==> src/rtl/fir_pkg.sv <==
// Shared constants and types for the FIR tap sequencer.
// Default sizes, tap-index width and the sequencer state encoding.
package fir_pkg;

  localparam int unsigned DEF_CLK_DIV  = 40;
  localparam int unsigned DEF_NUM_TAPS = 10;
  localparam int unsigned DEF_DATA_W   = 16;
  localparam int unsigned DEF_COEFF_W  = 16;

  localparam int unsigned TAP_IDX_W = 4;

  typedef enum logic [1:0] {
    StIdle,
    StTap,
    StAcc
  } fir_state_e;

endpackage

==> src/rtl/fir_tap_sequencer_if.sv <==
// Sequencer-to-datapath signals plus the coefficient write bus.
// The sequencer uses the master modport; the datapath/control side uses slave.
interface fir_tap_sequencer_if #(
  parameter int unsigned DATA_W  = fir_pkg::DEF_DATA_W,
  parameter int unsigned COEFF_W = fir_pkg::DEF_COEFF_W
) ();

  logic                              oEnSample_300k;
  logic signed [DATA_W-1:0]          oFirIn;
  logic signed [COEFF_W-1:0]         oCoeff;
  logic [fir_pkg::TAP_IDX_W-1:0]     oEnMul;
  logic                              oEnAdd;
  logic                              oEnAcc;
  logic                              oBusy;

  logic                              iCoeffWrEn;
  logic [fir_pkg::TAP_IDX_W-1:0]     iCoeffWrAddr;
  logic signed [COEFF_W-1:0]         iCoeffWrData;
  logic                              oCoeffWrErr;

  modport master (
    output oEnSample_300k, oFirIn, oCoeff, oEnMul, oEnAdd, oEnAcc, oBusy, oCoeffWrErr,
    input  iCoeffWrEn, iCoeffWrAddr, iCoeffWrData
  );

  modport slave (
    input  oEnSample_300k, oFirIn, oCoeff, oEnMul, oEnAdd, oEnAcc, oBusy, oCoeffWrErr,
    output iCoeffWrEn, iCoeffWrAddr, iCoeffWrData
  );

endinterface

==> src/rtl/fir_coeff_bank.sv <==
// Writable coefficient bank (taps 1..NUM_TAPS) with write-legality check.
// FIR_COEFF_SHADOW_EN adds a shadow bank copied into the active bank on the strobe.
module fir_coeff_bank
  import fir_pkg::*;
#(
  parameter int unsigned NUM_TAPS = DEF_NUM_TAPS,
  parameter int unsigned COEFF_W  = DEF_COEFF_W
) (
  input  logic                      clk_i,
  input  logic                      rst_i,
  input  logic                      strobe_i,
  input  logic                      lock_i,
  input  logic                      wr_en_i,
  input  logic [TAP_IDX_W-1:0]      wr_addr_i,
  input  logic signed [COEFF_W-1:0] wr_data_i,
  input  logic [TAP_IDX_W-1:0]      rd_addr_i,
  output logic signed [COEFF_W-1:0] rd_data_o,
  output logic                      wr_err_o
);

  logic addr_ok;
  logic wr_lock;
  logic wr_accept;
  logic wr_err_q;

  assign addr_ok   = (wr_addr_i != '0) && (wr_addr_i <= TAP_IDX_W'(NUM_TAPS));
  assign wr_accept = wr_en_i && addr_ok && !wr_lock;
  assign wr_err_o  = wr_err_q;

`ifdef FIR_COEFF_SHADOW_EN
  logic signed [COEFF_W-1:0] shadow_q [1:NUM_TAPS];
  logic signed [COEFF_W-1:0] active_q [1:NUM_TAPS];

  assign wr_lock = lock_i;

  always_ff @(posedge clk_i or posedge rst_i) begin
    if (rst_i) begin
      for (int i = 1; i <= NUM_TAPS; i++) begin
        shadow_q[i] <= '0;
        active_q[i] <= '0;
      end
    end else begin
      for (int i = 1; i <= NUM_TAPS; i++) begin
        if (wr_accept && (wr_addr_i == TAP_IDX_W'(i))) shadow_q[i] <= wr_data_i;
        // Copy takes the pre-write shadow, so a strobe-cycle write waits a sample.
        if (strobe_i) active_q[i] <= shadow_q[i];
      end
    end
  end

  // On the strobe the first tap must already see the bank being copied in.
  always_comb begin
    rd_data_o = '0;
    for (int i = 1; i <= NUM_TAPS; i++) begin
      if (rd_addr_i == TAP_IDX_W'(i)) rd_data_o = strobe_i ? shadow_q[i] : active_q[i];
    end
  end
`else
  logic signed [COEFF_W-1:0] bank_q [1:NUM_TAPS];

  assign wr_lock = lock_i || strobe_i;

  always_ff @(posedge clk_i or posedge rst_i) begin
    if (rst_i) begin
      for (int i = 1; i <= NUM_TAPS; i++) bank_q[i] <= '0;
    end else begin
      for (int i = 1; i <= NUM_TAPS; i++) begin
        if (wr_accept && (wr_addr_i == TAP_IDX_W'(i))) bank_q[i] <= wr_data_i;
      end
    end
  end

  always_comb begin
    rd_data_o = '0;
    for (int i = 1; i <= NUM_TAPS; i++) begin
      if (rd_addr_i == TAP_IDX_W'(i)) rd_data_o = bank_q[i];
    end
  end
`endif

  always_ff @(posedge clk_i or posedge rst_i) begin
    if (rst_i) begin
      wr_err_q <= 1'b0;
    end else begin
      wr_err_q <= wr_en_i && (!addr_ok || wr_lock);
    end
  end

endmodule

==> src/rtl/fir_tap_sequencer.sv <==
// Sample-rate divider and tap FSM feeding the transposed FIR MAC datapath.
// Optional macro FIR_COEFF_SHADOW_EN selects double-buffered coefficient writes.
module fir_tap_sequencer
  import fir_pkg::*;
#(
  parameter int unsigned CLK_DIV  = DEF_CLK_DIV,
  parameter int unsigned NUM_TAPS = DEF_NUM_TAPS,
  parameter int unsigned DATA_W   = DEF_DATA_W,
  parameter int unsigned COEFF_W  = DEF_COEFF_W
) (
  input  logic                     iClk_12M,
  input  logic                     iRst,
  input  logic signed [DATA_W-1:0] iSample,
  fir_tap_sequencer_if.master      bus_io
);

  logic [15:0]               div_cnt_q, div_cnt_d;
  logic                      strobe;

  fir_state_e                state_q, state_d;
  logic [TAP_IDX_W-1:0]      tap_q, tap_d;
  logic signed [DATA_W-1:0]  fir_in_q, fir_in_d;
  logic signed [COEFF_W-1:0] coeff_q, coeff_d;
  logic                      acc_q, acc_d;

  logic signed [COEFF_W-1:0] rd_coeff;
  logic                      coeff_wr_lock;

  // Divider
  assign strobe    = (div_cnt_q == 16'(CLK_DIV - 1));
  assign div_cnt_d = strobe ? '0 : div_cnt_q + 16'd1;

  always_ff @(posedge iClk_12M or posedge iRst) begin
    if (iRst) begin
      div_cnt_q <= '0;
    end else begin
      div_cnt_q <= div_cnt_d;
    end
  end

  // Tap FSM; tap_d doubles as the bank read address for the next cycle's tap
  always_comb begin
    state_d  = state_q;
    tap_d    = tap_q;
    fir_in_d = fir_in_q;
    acc_d    = 1'b0;
    unique case (state_q)
      StIdle: begin
        if (strobe) begin
          state_d  = StTap;
          tap_d    = TAP_IDX_W'(1);
          fir_in_d = iSample;
        end
      end
      StTap: begin
        if (tap_q == TAP_IDX_W'(NUM_TAPS)) begin
          state_d = StAcc;
          tap_d   = '0;
          acc_d   = 1'b1;
        end else begin
          tap_d = tap_q + TAP_IDX_W'(1);
        end
      end
      StAcc: begin
        state_d = StIdle;
      end
      default: begin
        state_d = StIdle;
        tap_d   = '0;
      end
    endcase
    coeff_d = (tap_d != '0) ? rd_coeff : coeff_q;
  end

  always_ff @(posedge iClk_12M or posedge iRst) begin
    if (iRst) begin
      state_q  <= StIdle;
      tap_q    <= '0;
      fir_in_q <= '0;
      coeff_q  <= '0;
      acc_q    <= 1'b0;
    end else begin
      state_q  <= state_d;
      tap_q    <= tap_d;
      fir_in_q <= fir_in_d;
      coeff_q  <= coeff_d;
      acc_q    <= acc_d;
    end
  end

`ifdef FIR_COEFF_SHADOW_EN
  assign coeff_wr_lock = 1'b0;
`else
  assign coeff_wr_lock = (state_q != StIdle);
`endif

  fir_coeff_bank #(
    .NUM_TAPS (NUM_TAPS),
    .COEFF_W  (COEFF_W)
  ) u_coeff_bank (
    .clk_i     (iClk_12M),
    .rst_i     (iRst),
    .strobe_i  (strobe),
    .lock_i    (coeff_wr_lock),
    .wr_en_i   (bus_io.iCoeffWrEn),
    .wr_addr_i (bus_io.iCoeffWrAddr),
    .wr_data_i (bus_io.iCoeffWrData),
    .rd_addr_i (tap_d),
    .rd_data_o (rd_coeff),
    .wr_err_o  (bus_io.oCoeffWrErr)
  );

  assign bus_io.oEnSample_300k = strobe;
  assign bus_io.oFirIn         = fir_in_q;
  assign bus_io.oCoeff         = coeff_q;
  assign bus_io.oEnMul         = tap_q;
  assign bus_io.oEnAdd         = (tap_q >= TAP_IDX_W'(2));
  assign bus_io.oEnAcc         = acc_q;
  assign bus_io.oBusy          = strobe || (state_q != StIdle);

endmodule
==> src/flat_wrapper.sv <==
// flat-port wrapper written by rule: the top's interface ports become plain ports
module fir_tap_sequencer_flat import fir_pkg::*;
#(
  parameter int unsigned CLK_DIV  = DEF_CLK_DIV,
  parameter int unsigned NUM_TAPS = DEF_NUM_TAPS,
  parameter int unsigned DATA_W   = DEF_DATA_W,
  parameter int unsigned COEFF_W  = DEF_COEFF_W
)
  (iClk_12M, iRst, iSample, bus_io_oEnSample_300k, bus_io_oFirIn, bus_io_oCoeff, bus_io_oEnMul, bus_io_oEnAdd, bus_io_oEnAcc, bus_io_oBusy, bus_io_oCoeffWrErr, bus_io_iCoeffWrEn, bus_io_iCoeffWrAddr, bus_io_iCoeffWrData);
  fir_tap_sequencer_if #(.DATA_W(DATA_W), .COEFF_W(COEFF_W)) bus_io_i ();
  input  logic iClk_12M;
  input  logic iRst;
  input  logic signed [DATA_W-1:0] iSample;
  output wire logic [$bits(bus_io_i.oEnSample_300k)-1:0] bus_io_oEnSample_300k;
  output wire logic [$bits(bus_io_i.oFirIn)-1:0] bus_io_oFirIn;
  output wire logic [$bits(bus_io_i.oCoeff)-1:0] bus_io_oCoeff;
  output wire logic [$bits(bus_io_i.oEnMul)-1:0] bus_io_oEnMul;
  output wire logic [$bits(bus_io_i.oEnAdd)-1:0] bus_io_oEnAdd;
  output wire logic [$bits(bus_io_i.oEnAcc)-1:0] bus_io_oEnAcc;
  output wire logic [$bits(bus_io_i.oBusy)-1:0] bus_io_oBusy;
  output wire logic [$bits(bus_io_i.oCoeffWrErr)-1:0] bus_io_oCoeffWrErr;
  input wire logic [$bits(bus_io_i.iCoeffWrEn)-1:0] bus_io_iCoeffWrEn;
  input wire logic [$bits(bus_io_i.iCoeffWrAddr)-1:0] bus_io_iCoeffWrAddr;
  input wire logic [$bits(bus_io_i.iCoeffWrData)-1:0] bus_io_iCoeffWrData;
  assign bus_io_oEnSample_300k = bus_io_i.oEnSample_300k;
  assign bus_io_oFirIn = bus_io_i.oFirIn;
  assign bus_io_oCoeff = bus_io_i.oCoeff;
  assign bus_io_oEnMul = bus_io_i.oEnMul;
  assign bus_io_oEnAdd = bus_io_i.oEnAdd;
  assign bus_io_oEnAcc = bus_io_i.oEnAcc;
  assign bus_io_oBusy = bus_io_i.oBusy;
  assign bus_io_oCoeffWrErr = bus_io_i.oCoeffWrErr;
  assign bus_io_i.iCoeffWrEn = bus_io_iCoeffWrEn;
  assign bus_io_i.iCoeffWrAddr = bus_io_iCoeffWrAddr;
  assign bus_io_i.iCoeffWrData = bus_io_iCoeffWrData;
  fir_tap_sequencer #(.CLK_DIV(CLK_DIV), .NUM_TAPS(NUM_TAPS), .DATA_W(DATA_W), .COEFF_W(COEFF_W)) u_core (.iClk_12M(iClk_12M), .iRst(iRst), .iSample(iSample), .bus_io(bus_io_i));
endmodule
==> config.mk <==
export PLATFORM = ihp-sg13g2
export DESIGN_NAME = fir_tap_sequencer_flat
export DESIGN_NICKNAME = d
export VERILOG_FILES = /design/src/rtl/fir_pkg.sv /design/src/rtl/fir_tap_sequencer_if.sv /design/src/rtl/fir_coeff_bank.sv /design/src/rtl/fir_tap_sequencer.sv /design/src/flat_wrapper.sv
export SDC_FILE = /design/constraint.sdc
export NUM_CORES = 1
export LEC_CHECK = 0
export BUFFER_PORTS_ARGS = -buffer_cell sg13g2_buf_2
export CAP_MARGIN = 20
export CORE_MARGIN = 20
export CORE_UTILIZATION = 34
export DETAILED_ROUTE_END_ITERATION = 8
export GPL_ROUTABILITY_DRIVEN = 1
export PLACE_DENSITY = 0.61
export SYNTH_ARGS = -nofsm -noshare
export SYNTH_HDL_FRONTEND = slang
export SYNTH_SLANG_ARGS = --single-unit
export TNS_END_PERCENT = 20
==> constraint.sdc <==
create_clock -name iClk_12M -period 15.15 [get_ports iClk_12M]
set_clock_uncertainty 0.15 [all_clocks]
set_input_delay 3.03 -clock iClk_12M [delete_from_list [all_inputs] [get_ports iClk_12M]]
set_output_delay 3.03 -clock iClk_12M [all_outputs]
set_load 0.005 [all_outputs]
==> flow_summary_export.csv, run 1 <==
group,metric,value,unit
drt,drtIter0Drc,382,
cts,clk_pin_slew_worst_paths,0.03,ns
cts,cts_buffers,32,
cts,postCtsResizedCells,0,
setup_path,reg2regPathDepth,6,
cts,hold_buffers,0,
setup_path,cp-start-kind,"input port",
die,rows,60,
drt,wl_metal3,18310,µm
power_and_ir_drop,p_per_area,74.27,nW/µm²
timing,period_minus_slack,4.702,ns
die,start_util,34.96,%
final_layout,mostFrequentLayoutCells,"dfrbpq_1 (216), mux2_1 (191), buf_1 (99)",
timing,relSlewSlack,61.85,%
die,die_h,272.8,µm
placed_design,port_buffers,79,
logic_synthesis,yosys_warnings,1,
drt,via_count,6830,
logic_synthesis,synth_fp_nets,876,
setup_path,path_class,"input port to flop",
power_and_ir_drop,p_leak,2165,nW
final_layout,layout_commonest_cell,"dfrbpq_1",
placed_design,dp_hpwl,27830,µm
setup_path,worst_setup_path_end_kind,"flop",
timing,drv_fanout,0,
final_layout,n_antenna_cell,0,
logic_synthesis,synth_compound_area_share,8.166,%
die,dieArea,74400,µm²
logic_synthesis,synth_mux_area_share,18.82,%
drt,ant_nets,0,
setup_path,rr_startpoint,"u_core.div_cnt_q[0]",
setup_path,crit_fanout,6,
final_layout,drive_gt1_share,12.60,%
die,io_pins,80,
logic_synthesis,synth_seq_cells,216,
timing,tightest_slew,0.9565,ns
drt,metal2_length,18280,µm
worst_hold_path,hold_path_depth,1,
drt,via_per_inst,7.056,
cts,clock_sinks,216,
cts,cts_tree,"done",
die,core_area,52690,µm²
logic_synthesis,synthXorXnorAreaFrac,1.261,%
logic_synthesis,syn_area,18420,µm²
logic_synthesis,synth_cells,837,
setup_path,required,15.18,ns
logic_synthesis,synthSimpleGateAreaFrac,8.049,%
timing,rsz0062_at_grt,"no",
drt,drc,0,
cts,cts_setup_buffers,0,
grt,grt_pass1_wl,55790,µm
final_layout,register_area,10580,µm²
logic_synthesis,syn_area_per_cell,22.01,µm²
drt,dr.pass1.iters,5,
grt,grtUsageTotal,6.577,%
worst_hold_path,hp-class,"flop to flop",
drt,top_layer,"Metal4",
worst_hold_path,min_from,"u_core.div_cnt_q[15]",
final_layout,nets,1008,
cts,htree_levels,2,
die,die_x,272.8,µm
final_layout,fillers,3155,
final_layout,utilization,38.52,%
drt,routed-wl-metal4,920,µm
timing,post-route-period-util,31.04,%
grt,antenna_found_initial,0,
cts,clock_latency,0.30,ns
timing,setup_tns,0,ns
cts,cts.path.max_buffers,3,
drt,avgRoutedWirePerCell,38.76,µm
final_layout,final_area,20300,µm²
logic_synthesis,synth_comb_area_leader,"multiplexers",
placed_design,gp_congestion,0.4767,
placed_design,place_area,18910,µm²
final_layout,synthToLayoutAreaGrowth,10.20,%
die,tap_cells,0,
flow_run,maxCapViolations,0,
timing,finalHoldViolCount,0,
drt,routed_wl,37520,µm
final_layout,multi_input_area,6686,µm²
grt,overflow,0,
power_and_ir_drop,ir_drop,895.6,µV
cts,root_buffer,"buf_8",
timing,slew_violations,0,
grt,grt_pass1_vias,7315,
timing,setup_viol,0,
logic_synthesis,synth-seq-area-share,57.45,%
timing,max_clock_freq,212.7,MHz
grt,grt_max_degree,9,
logic_synthesis,ys_types,32,
setup_path,crit_path_start,"bus_io_iCoeffWrAddr[1]",
outcome,status,"complete, no violations",
setup_path,critPathArrivalTime,4.73,ns
-- worst max-delay path: stages --
cell     delay (ns)
buf_2          0.07
nand2_1        0.06
nand2_1        0.06
a22oi_1        0.14
nand4_1        0.22
nor2_1         0.44
buf_1          0.28
buf_1          0.22
mux2_1         0.20
-- path summary, 6_finish.rpt --
check	slack, ns	end
min in group asynchronous	3.03	u_core.bus_io.oCoeff[2]
min reg2reg	0.14	u_core.div_cnt_q[15]
max reg2reg	12.44	u_core.bus_io.oCoeff[4]
min	0.14	u_core.div_cnt_q[15]
max in group asynchronous	10.62	u_core.bus_io.oEnMul[0]
max	10.45	u_core.u_coeff_bank.bank_q[119]
-- metrics by stage --
stage          cells  setup WS (ns)  power, mW  hold slack, ns
6_report         968          10.45      1.508          0.1381
5_1_grt          968          10.32      1.549          0.1466
4_1_cts          968          10.47      1.512          0.1418
3_5_place_dp     935          10.14      1.060          0.1345
3_3_place_gp     935          10.20      1.058          0.1344
2_1_floorplan    837          8.105      1.029          0.1192
-- synthesized netlist by cell type, drive strengths merged --
| library cell | instances | share of area [%] |
|---|---|---|
| a21o | 9 | 0.62 |
| a21oi | 20 | 0.99 |
| a221oi | 29 | 2.3 |
| a22oi | 50 | 2.9 |
| and2 | 21 | 1.0 |
| and3 | 8 | 0.55 |
| and4 | 7 | 0.55 |
| buf | 80 | 5.1 |
| dfrbpq | 216 | 57 |
| inv | 38 | 1.1 |
| mux2 | 191 | 19 |
| nand2 | 51 | 2.0 |
| nand2b | 4 | 0.20 |
| nand3 | 13 | 0.64 |
| nand3b | 5 | 0.34 |
| nand4 | 4 | 0.24 |
| nor2 | 27 | 1.2 |
| nor2b | 13 | 0.64 |
| nor3 | 2 | 0.099 |
| nor4 | 4 | 0.41 |
| o21ai | 27 | 1.3 |
| or3 | 1 | 0.069 |
| or4 | 1 | 0.079 |
| xnor2 | 10 | 0.79 |
| xor2 | 6 | 0.47 |
-- logic make-up after synthesis --
kind of cell              after synthesis
AOI/OAI and AO/OA                     135
buffers and inverters                 118
and+or+nand+nor                       161
DFF                                   216
muxes                                 191
xor gates and xnor gates               16
-- sequential cells by signal, indices dropped and copies added, names as in the netlist --
name and cells:
u_core.u_coeff_bank.bank_q 160, u_core.bus_io.oCoeff 16, u_core.bus_io.oFirIn 16, u_core.div_cnt_q 16, u_core.bus_io.oEnMul 4, u_core.state_q 2, u_core.bus_io.oEnAcc 1, u_core.u_coeff_bank.wr_err_o 1
-- where the power goes --
part | internal, mW | total (mW) | switching, mW
Clock | 0.291 | 0.454 | 0.160
Sequential | 0.911 | 0.948 | 0.0368
Combinational | 0.0678 | 0.106 | 0.0379
Total | 1.27 | 1.51 | 0.235
-- area by class of cell --
| class | instances | area share, % |
|---|---|---|
| flip-flops and latches | 216 | 52.13 |
| multi-input cells | 503 | 32.94 |
| repair buffers | 178 | 7.071 |
| clock buffers | 33 | 6.838 |
| inverters | 38 | 1.019 |
-- metal layers --
layer | vias up | global-route usage (%)
Metal5 | - | 0
Metal3 | 121 | 11.48
Metal1 | 3396 | -
Metal2 | 3313 | 15.14
Metal4 | 0 | 0.02324
(Power assumes the default switching activity.)
==> run 2, diff against run 1 <==
PLACE_DENSITY = 0.63   (was 0.61)
clock period = 4.2 ns   (was 15.15 ns; I/O delays follow)
==> run 2 against run 1 <==
Against the previous run:
- combinational power rose to 3.6 times the previous value
- flip-flop and latch count stayed put
- hold slack improved by 0.0096 ns
- global-route usage down 0.13 points
- clock power increased to 3.6 times the previous value
- critical path depth is the same
- routed wire length fell by 1.7%
==> flow_summary_export.csv, run 2 (synthesized netlist as in run 1, its figures left out) <==
group,metric,value,unit
cts,htree_levels,2,
final_layout,drive_gt1_share,12.76,%
setup_path,path_class,"flop to flop",
final_layout,nets,1012,
final_layout,layout_commonest_cell,"dfrbpq_1",
final_layout,n_antenna_cell,0,
grt,grt_max_degree,9,
timing,finalHoldViolCount,0,
setup_path,required,4.23,ns
final_layout,largest_reg_flops,160,
final_layout,utilization,38.58,%
timing,max_clock_freq,384.6,MHz
cts,clock_sinks,216,
timing,rsz0062_at_grt,"no",
grt,grt_pass1_vias,7233,
final_layout,fillers,3136,
cts,hold_buffers,0,
setup_path,cpPeakStageDelay,0.48,ns
cts,cts.path.max_buffers,3,
setup_path,path_cells,"nor2b_1 -> nand3_1 -> and4_1 -> nand2_2 -> nor2_2 -> buf_1 -> buf_1 -> nor4_1 -> a22oi_1",
die,dieArea,74400,µm²
cts,cts_setup_buffers,0,
drt,routed_wl,36890,µm
grt,grtUsageTotal,6.450,%
worst_hold_path,hold_path_depth,2,
cts,clock_latency,0.31,ns
setup_path,crit_fanout,8,
placed_design,dp_hpwl,27310,µm
drt,drtIter0Drc,316,
drt,wl_metal3,17820,µm
cts,cts_buffers,32,
setup_path,cpMaxStageDelayCell,"nand3_1",
cts,clk_pin_slew_worst_paths,0.03,ns
grt,antenna_found_initial,0,
timing,tightest_slew,0.7920,ns
timing,drv_fanout,0,
cts,postCtsResizedCells,0,
setup_path,rrSetupSlack,1.60,ns
final_layout,register_area,10580,µm²
timing,setup_viol,0,
power_and_ir_drop,ir_drop,2761,µV
final_layout,mostFrequentLayoutCells,"dfrbpq_1 (216), mux2_1 (191), buf_1 (102)",
final_layout,multi_input_area,6686,µm²
timing,post-route-period-util,61.90,%
cts,cts_tree,"done",
timing,setup_tns,0,ns
setup_path,reg2regPathDepth,9,
die,die_h,272.8,µm
die,io_pins,80,
cts,root_buffer,"buf_8",
grt,grt_pass1_wl,54610,µm
setup_path,critPathArrivalTime,2.63,ns
final_layout,synthToLayoutAreaGrowth,10.37,%
setup_path,crit_buf_inv,2,
timing,period_minus_slack,2.600,ns
drt,routed-wl-metal4,1185,µm
placed_design,gp_congestion,0.4757,
timing,relSlewSlack,68.41,%
timing,layout_setup_ws,1.600,ns
setup_path,cp-start-kind,"flop",
die,core_area,52690,µm²
drt,dr.pass1.iters,4,
placed_design,post-place-ws,1.564,ns
drt,via_count,6767,
drt,ant_nets,0,
setup_path,cp_common_cell,"buf_1",
power_and_ir_drop,power,5.442,mW
placed_design,port_buffers,79,
outcome,status,"complete, no violations",
worst_hold_path,hp-class,"flop to flop",
drt,drc,0,
setup_path,cp_top_family,"simple AND/OR/NAND/NOR gates",
die,die_x,272.8,µm
drt,avgRoutedWirePerCell,37.95,µm
timing,slew_violations,0,
flow_run,maxCapViolations,0,
power_and_ir_drop,p_leak,2168,nW
setup_path,path_depth,9,
power_and_ir_drop,p_per_area,267.7,nW/µm²
die,rows,60,
drt,metal2_length,17870,µm
die,tap_cells,0,
setup_path,worst_setup_path_end_kind,"flop",
drt,via_per_inst,6.962,
die,start_util,34.96,%
grt,overflow,0,
final_layout,largest_register,"u_core.u_coeff_bank.bank_q",
timing,whs,0.1477,ns
[run 2: final cells by class]
cell class,instances,share of cell area [%]
Inverter,38,1.026
Multi-Input combinational cell,503,32.89
Sequential cell,216,52.05
Clock buffer,33,6.827
Timing Repair Buffer,182,7.211
[run 2: worst reg2reg max path: stages, from the launching register on]
cell,delay [ns]
dfrbpq_1,0.23
nor2b_1,0.32
nand3_1,0.48
and4_1,0.31
nand2_2,0.15
nor2_2,0.15
buf_1,0.19
buf_1,0.20
nor4_1,0.21
a22oi_1,0.08
[run 2: where the power goes]
part | internal (mW) | total (mW) | switching, mW
combinational | 0.245 | 0.380 | 0.135
clock | 1.05 | 1.64 | 0.589
sequential | 3.29 | 3.42 | 0.134
total | 4.58 | 5.44 | 0.858
[run 2: metal layers]
layer	GRT usage [%]	vias to the layer above	share of wire, %
Metal1	-	3406	-
Metal2	14.60	3217	48
Metal3	11.27	137	48
Metal4	0.2498	7	3.2
Metal5	0	-	0.043
[run 2: per-stage QoR]
step | area (µm²) | instances
final | 20330 | 972
after global routing | 20330 | 972
after CTS | 20330 | 972
after global placement | 18940 | 939
after detailed placement | 18940 | 939
after floorplan | 18420 | 837
[run 2: worst paths after layout]
| check | endpoint | from |
|---|---|---|
| hold reg to reg | u_core.bus_io.oCoeff[0] | u_core.bus_io.oCoeff[0] |
| setup reg to reg | u_core.bus_io.oCoeff[15] | u_core.state_q[0] |
| max in group asynchronous | u_core.bus_io.oCoeff[4] | iRst |
| min in group asynchronous | u_core.u_coeff_bank.bank_q[2] | iRst |
| setup / recovery | u_core.bus_io.oCoeff[15] | u_core.state_q[0] |
| hold / removal | u_core.bus_io.oCoeff[0] | u_core.bus_io.oCoeff[0] |
==> run 3, diff against run 2 <==
clock period = 2.2 ns   (was 4.2 ns; I/O delays follow)
==> run 3 against run 2 <==
Against the previous run:
- sequential power increased by 91%
- non-clock buffer count increased by 29
- largest power group unchanged
- register-to-register slack got worse by 1.4 ns
- largest cell class unchanged
- setup slack got worse by 1.4 ns
- combinational power increased by 92%
==> flow_summary_export.csv, run 3 (synthesized netlist as in run 1, its figures left out) <==
group,metric,value,unit
setup_path,path_class,"flop to flop",
final_layout,nets,1041,
die,start_util,34.96,%
final_layout,instances_no_fill,1001,
timing,period_minus_slack,2.006,ns
drt,dr.pass1.iters,4,
power_and_ir_drop,ir_drop,7280,µV
power_and_ir_drop,power,10.39,mW
grt,metal4_usage,0.03485,%
power_and_ir_drop,p_per_area,501.4,nW/µm²
drt,drtIter0Drc,346,
setup_path,critPathArrivalTime,2.03,ns
cts,root_buffer,"buf_8",
final_layout,largest_register,"u_core.u_coeff_bank.bank_q",
drt,via_count,6884,
cts,cts_setup_buffers,0,
final_layout,final_area,20730,µm²
setup_path,path_cells,"and4_1 -> and4_1 -> a221oi_1 -> buf_2 -> and2_1 -> buf_1 -> a221oi_1 -> a22oi_1",
grt,antenna_found_initial,0,
final_layout,largest_reg_flops,160,
final_layout,utilization,39.34,%
cts,clock_latency,0.31,ns
timing,layout_setup_ws,0.1944,ns
cts,clock_sinks,216,
timing,drv_fanout,0,
timing,finalHoldViolCount,0,
final_layout,n_antenna_cell,0,
final_layout,layout_commonest_cell,"dfrbpq_1",
die,rows,60,
power_and_ir_drop,p_leak,2147,nW
die,tap_cells,0,
placed_design,port_buffers,79,
grt,grt_pass1_wl,56070,µm
placed_design,place_area,19340,µm²
setup_path,worst_setup_path_end_kind,"flop",
die,core_area,52690,µm²
grt,grtUsagemetal2,15.25,%
timing,max_clock_freq,498.6,MHz
cts,cts.path.max_buffers,3,
drt,routed_wl,37910,µm
placed_design,gp_congestion,0.4713,
grt,grt_pass1_vias,7452,
die,io_pins,80,
timing,post-route-period-util,91.16,%
outcome,status,"complete, no violations",
setup_path,crit_fanout,7,
die,die_h,272.8,µm
flow_run,maxCapViolations,0,
power_and_ir_drop,comb_power_share,7.0,%
drt,avgRoutedWirePerCell,37.87,µm
timing,slew_violations,0,
setup_path,cpPeakStageDelay,0.30,ns
timing,rsz0062_at_grt,"no",
power_and_ir_drop,internal_power,8.751,mW
power_and_ir_drop,power_frac_seq,62.9,%
cts,hold_buffers,0,
power_and_ir_drop,swShare,15.77,%
worst_hold_path,hp-class,"flop to flop",
placed_design,dp_hpwl,28450,µm
cts,cts_tree,"done",
drt,via_per_inst,6.877,
grt,busiest_layer,"Metal2",
drt,drc,0,
grt,grtUsageTotal,6.632,%
cts,postCtsResizedCells,0,
grt,grtUsagemetal3,11.58,%
placed_design,post-place-ws,0.2098,ns
power_and_ir_drop,p_sw,1.639,mW
placed_design,dp_cells,968,
cts,cts_buffers,32,
drt,ant_nets,0,
setup_path,cpMaxStageDelayCell,"and4_1",
die,die_x,272.8,µm
final_layout,drive_gt1_share,14.99,%
cts,htree_levels,2,
power_and_ir_drop,power.share.clock,30.1,%
die,dieArea,74400,µm²
final_layout,synthToLayoutAreaGrowth,12.52,%
timing,setup_tns,0,ns
timing,relSlewSlack,77.54,%
cts,clk_pin_slew_worst_paths,0.03,ns
grt,grt_max_degree,9,
timing,whs,0.1380,ns
final_layout,mostFrequentLayoutCells,"dfrbpq_1 (216), mux2_1 (191), buf_1 (105)",
setup_path,required,2.22,ns
grt,overflow,0,
timing,setup_viol,0,
setup_path,cp-start-kind,"flop",
timing,tightest_slew,0.5632,ns
-- run 3: changes by cell type in the layout (fill, tap and decap cells not counted), sizes merged --
cell  before  now
buf      215  244
-- run 3: power groups by stage --
stage,clock [mW],sequential [mW],combinational [mW]
2_1_floorplan,0,6.49,0.529
3_3_place_gp,0,6.57,0.712
3_5_place_dp,0,6.58,0.731
4_1_cts,3.15,6.54,0.736
5_1_grt,3.28,6.60,0.806
6_report,3.12,6.54,0.728
-- run 3: cell type report --
cell class	count	area, µm²
fillers	3143	31960
flip-flops and latches	216	10580
multi-input cells	503	6686
repair buffers	211	1858
clock buffers	33	1388
inverters	38	212.3
-- run 3: critical path, delay by kind of cell, from the launching register on --
| family | cells | cell delay (ns) |
|---|---|---|
| AO/OA/AOI/OAI | 3 | 0.51 |
| buffers and inverters | 2 | 0.34 |
| flip-flops | 1 | 0.23 |
| AND/OR/NAND/NOR | 3 | 0.64 |
-- run 3: per-layer routing --
layer / part of all wire [%] / up-vias / wire length, µm
Metal5: 0 / - / 0
Metal4: 2.9 / 0 / 1083
Metal3: 48 / 138 / 18340
Metal2: 49 / 3274 / 18480
Metal1: - / 3472 / -
-- run 3: path summary, 6_finish.rpt --
path	from	endpoint	slack, ns	depth (start not counted)
min in group asynchronous	iRst	u_core.u_coeff_bank.bank_q[6]	0.24	2
worst max-delay path	u_core.div_cnt_q[0]	u_core.bus_io.oCoeff[10]	0.19	8
max in group asynchronous	iRst	u_core.u_coeff_bank.bank_q[56]	0.99	5
worst min register to register	u_core.div_cnt_q[15]	u_core.div_cnt_q[15]	0.14	1
worst max register to register	u_core.div_cnt_q[0]	u_core.bus_io.oCoeff[10]	0.19	8
worst min-delay path	u_core.div_cnt_q[15]	u_core.div_cnt_q[15]	0.14	1
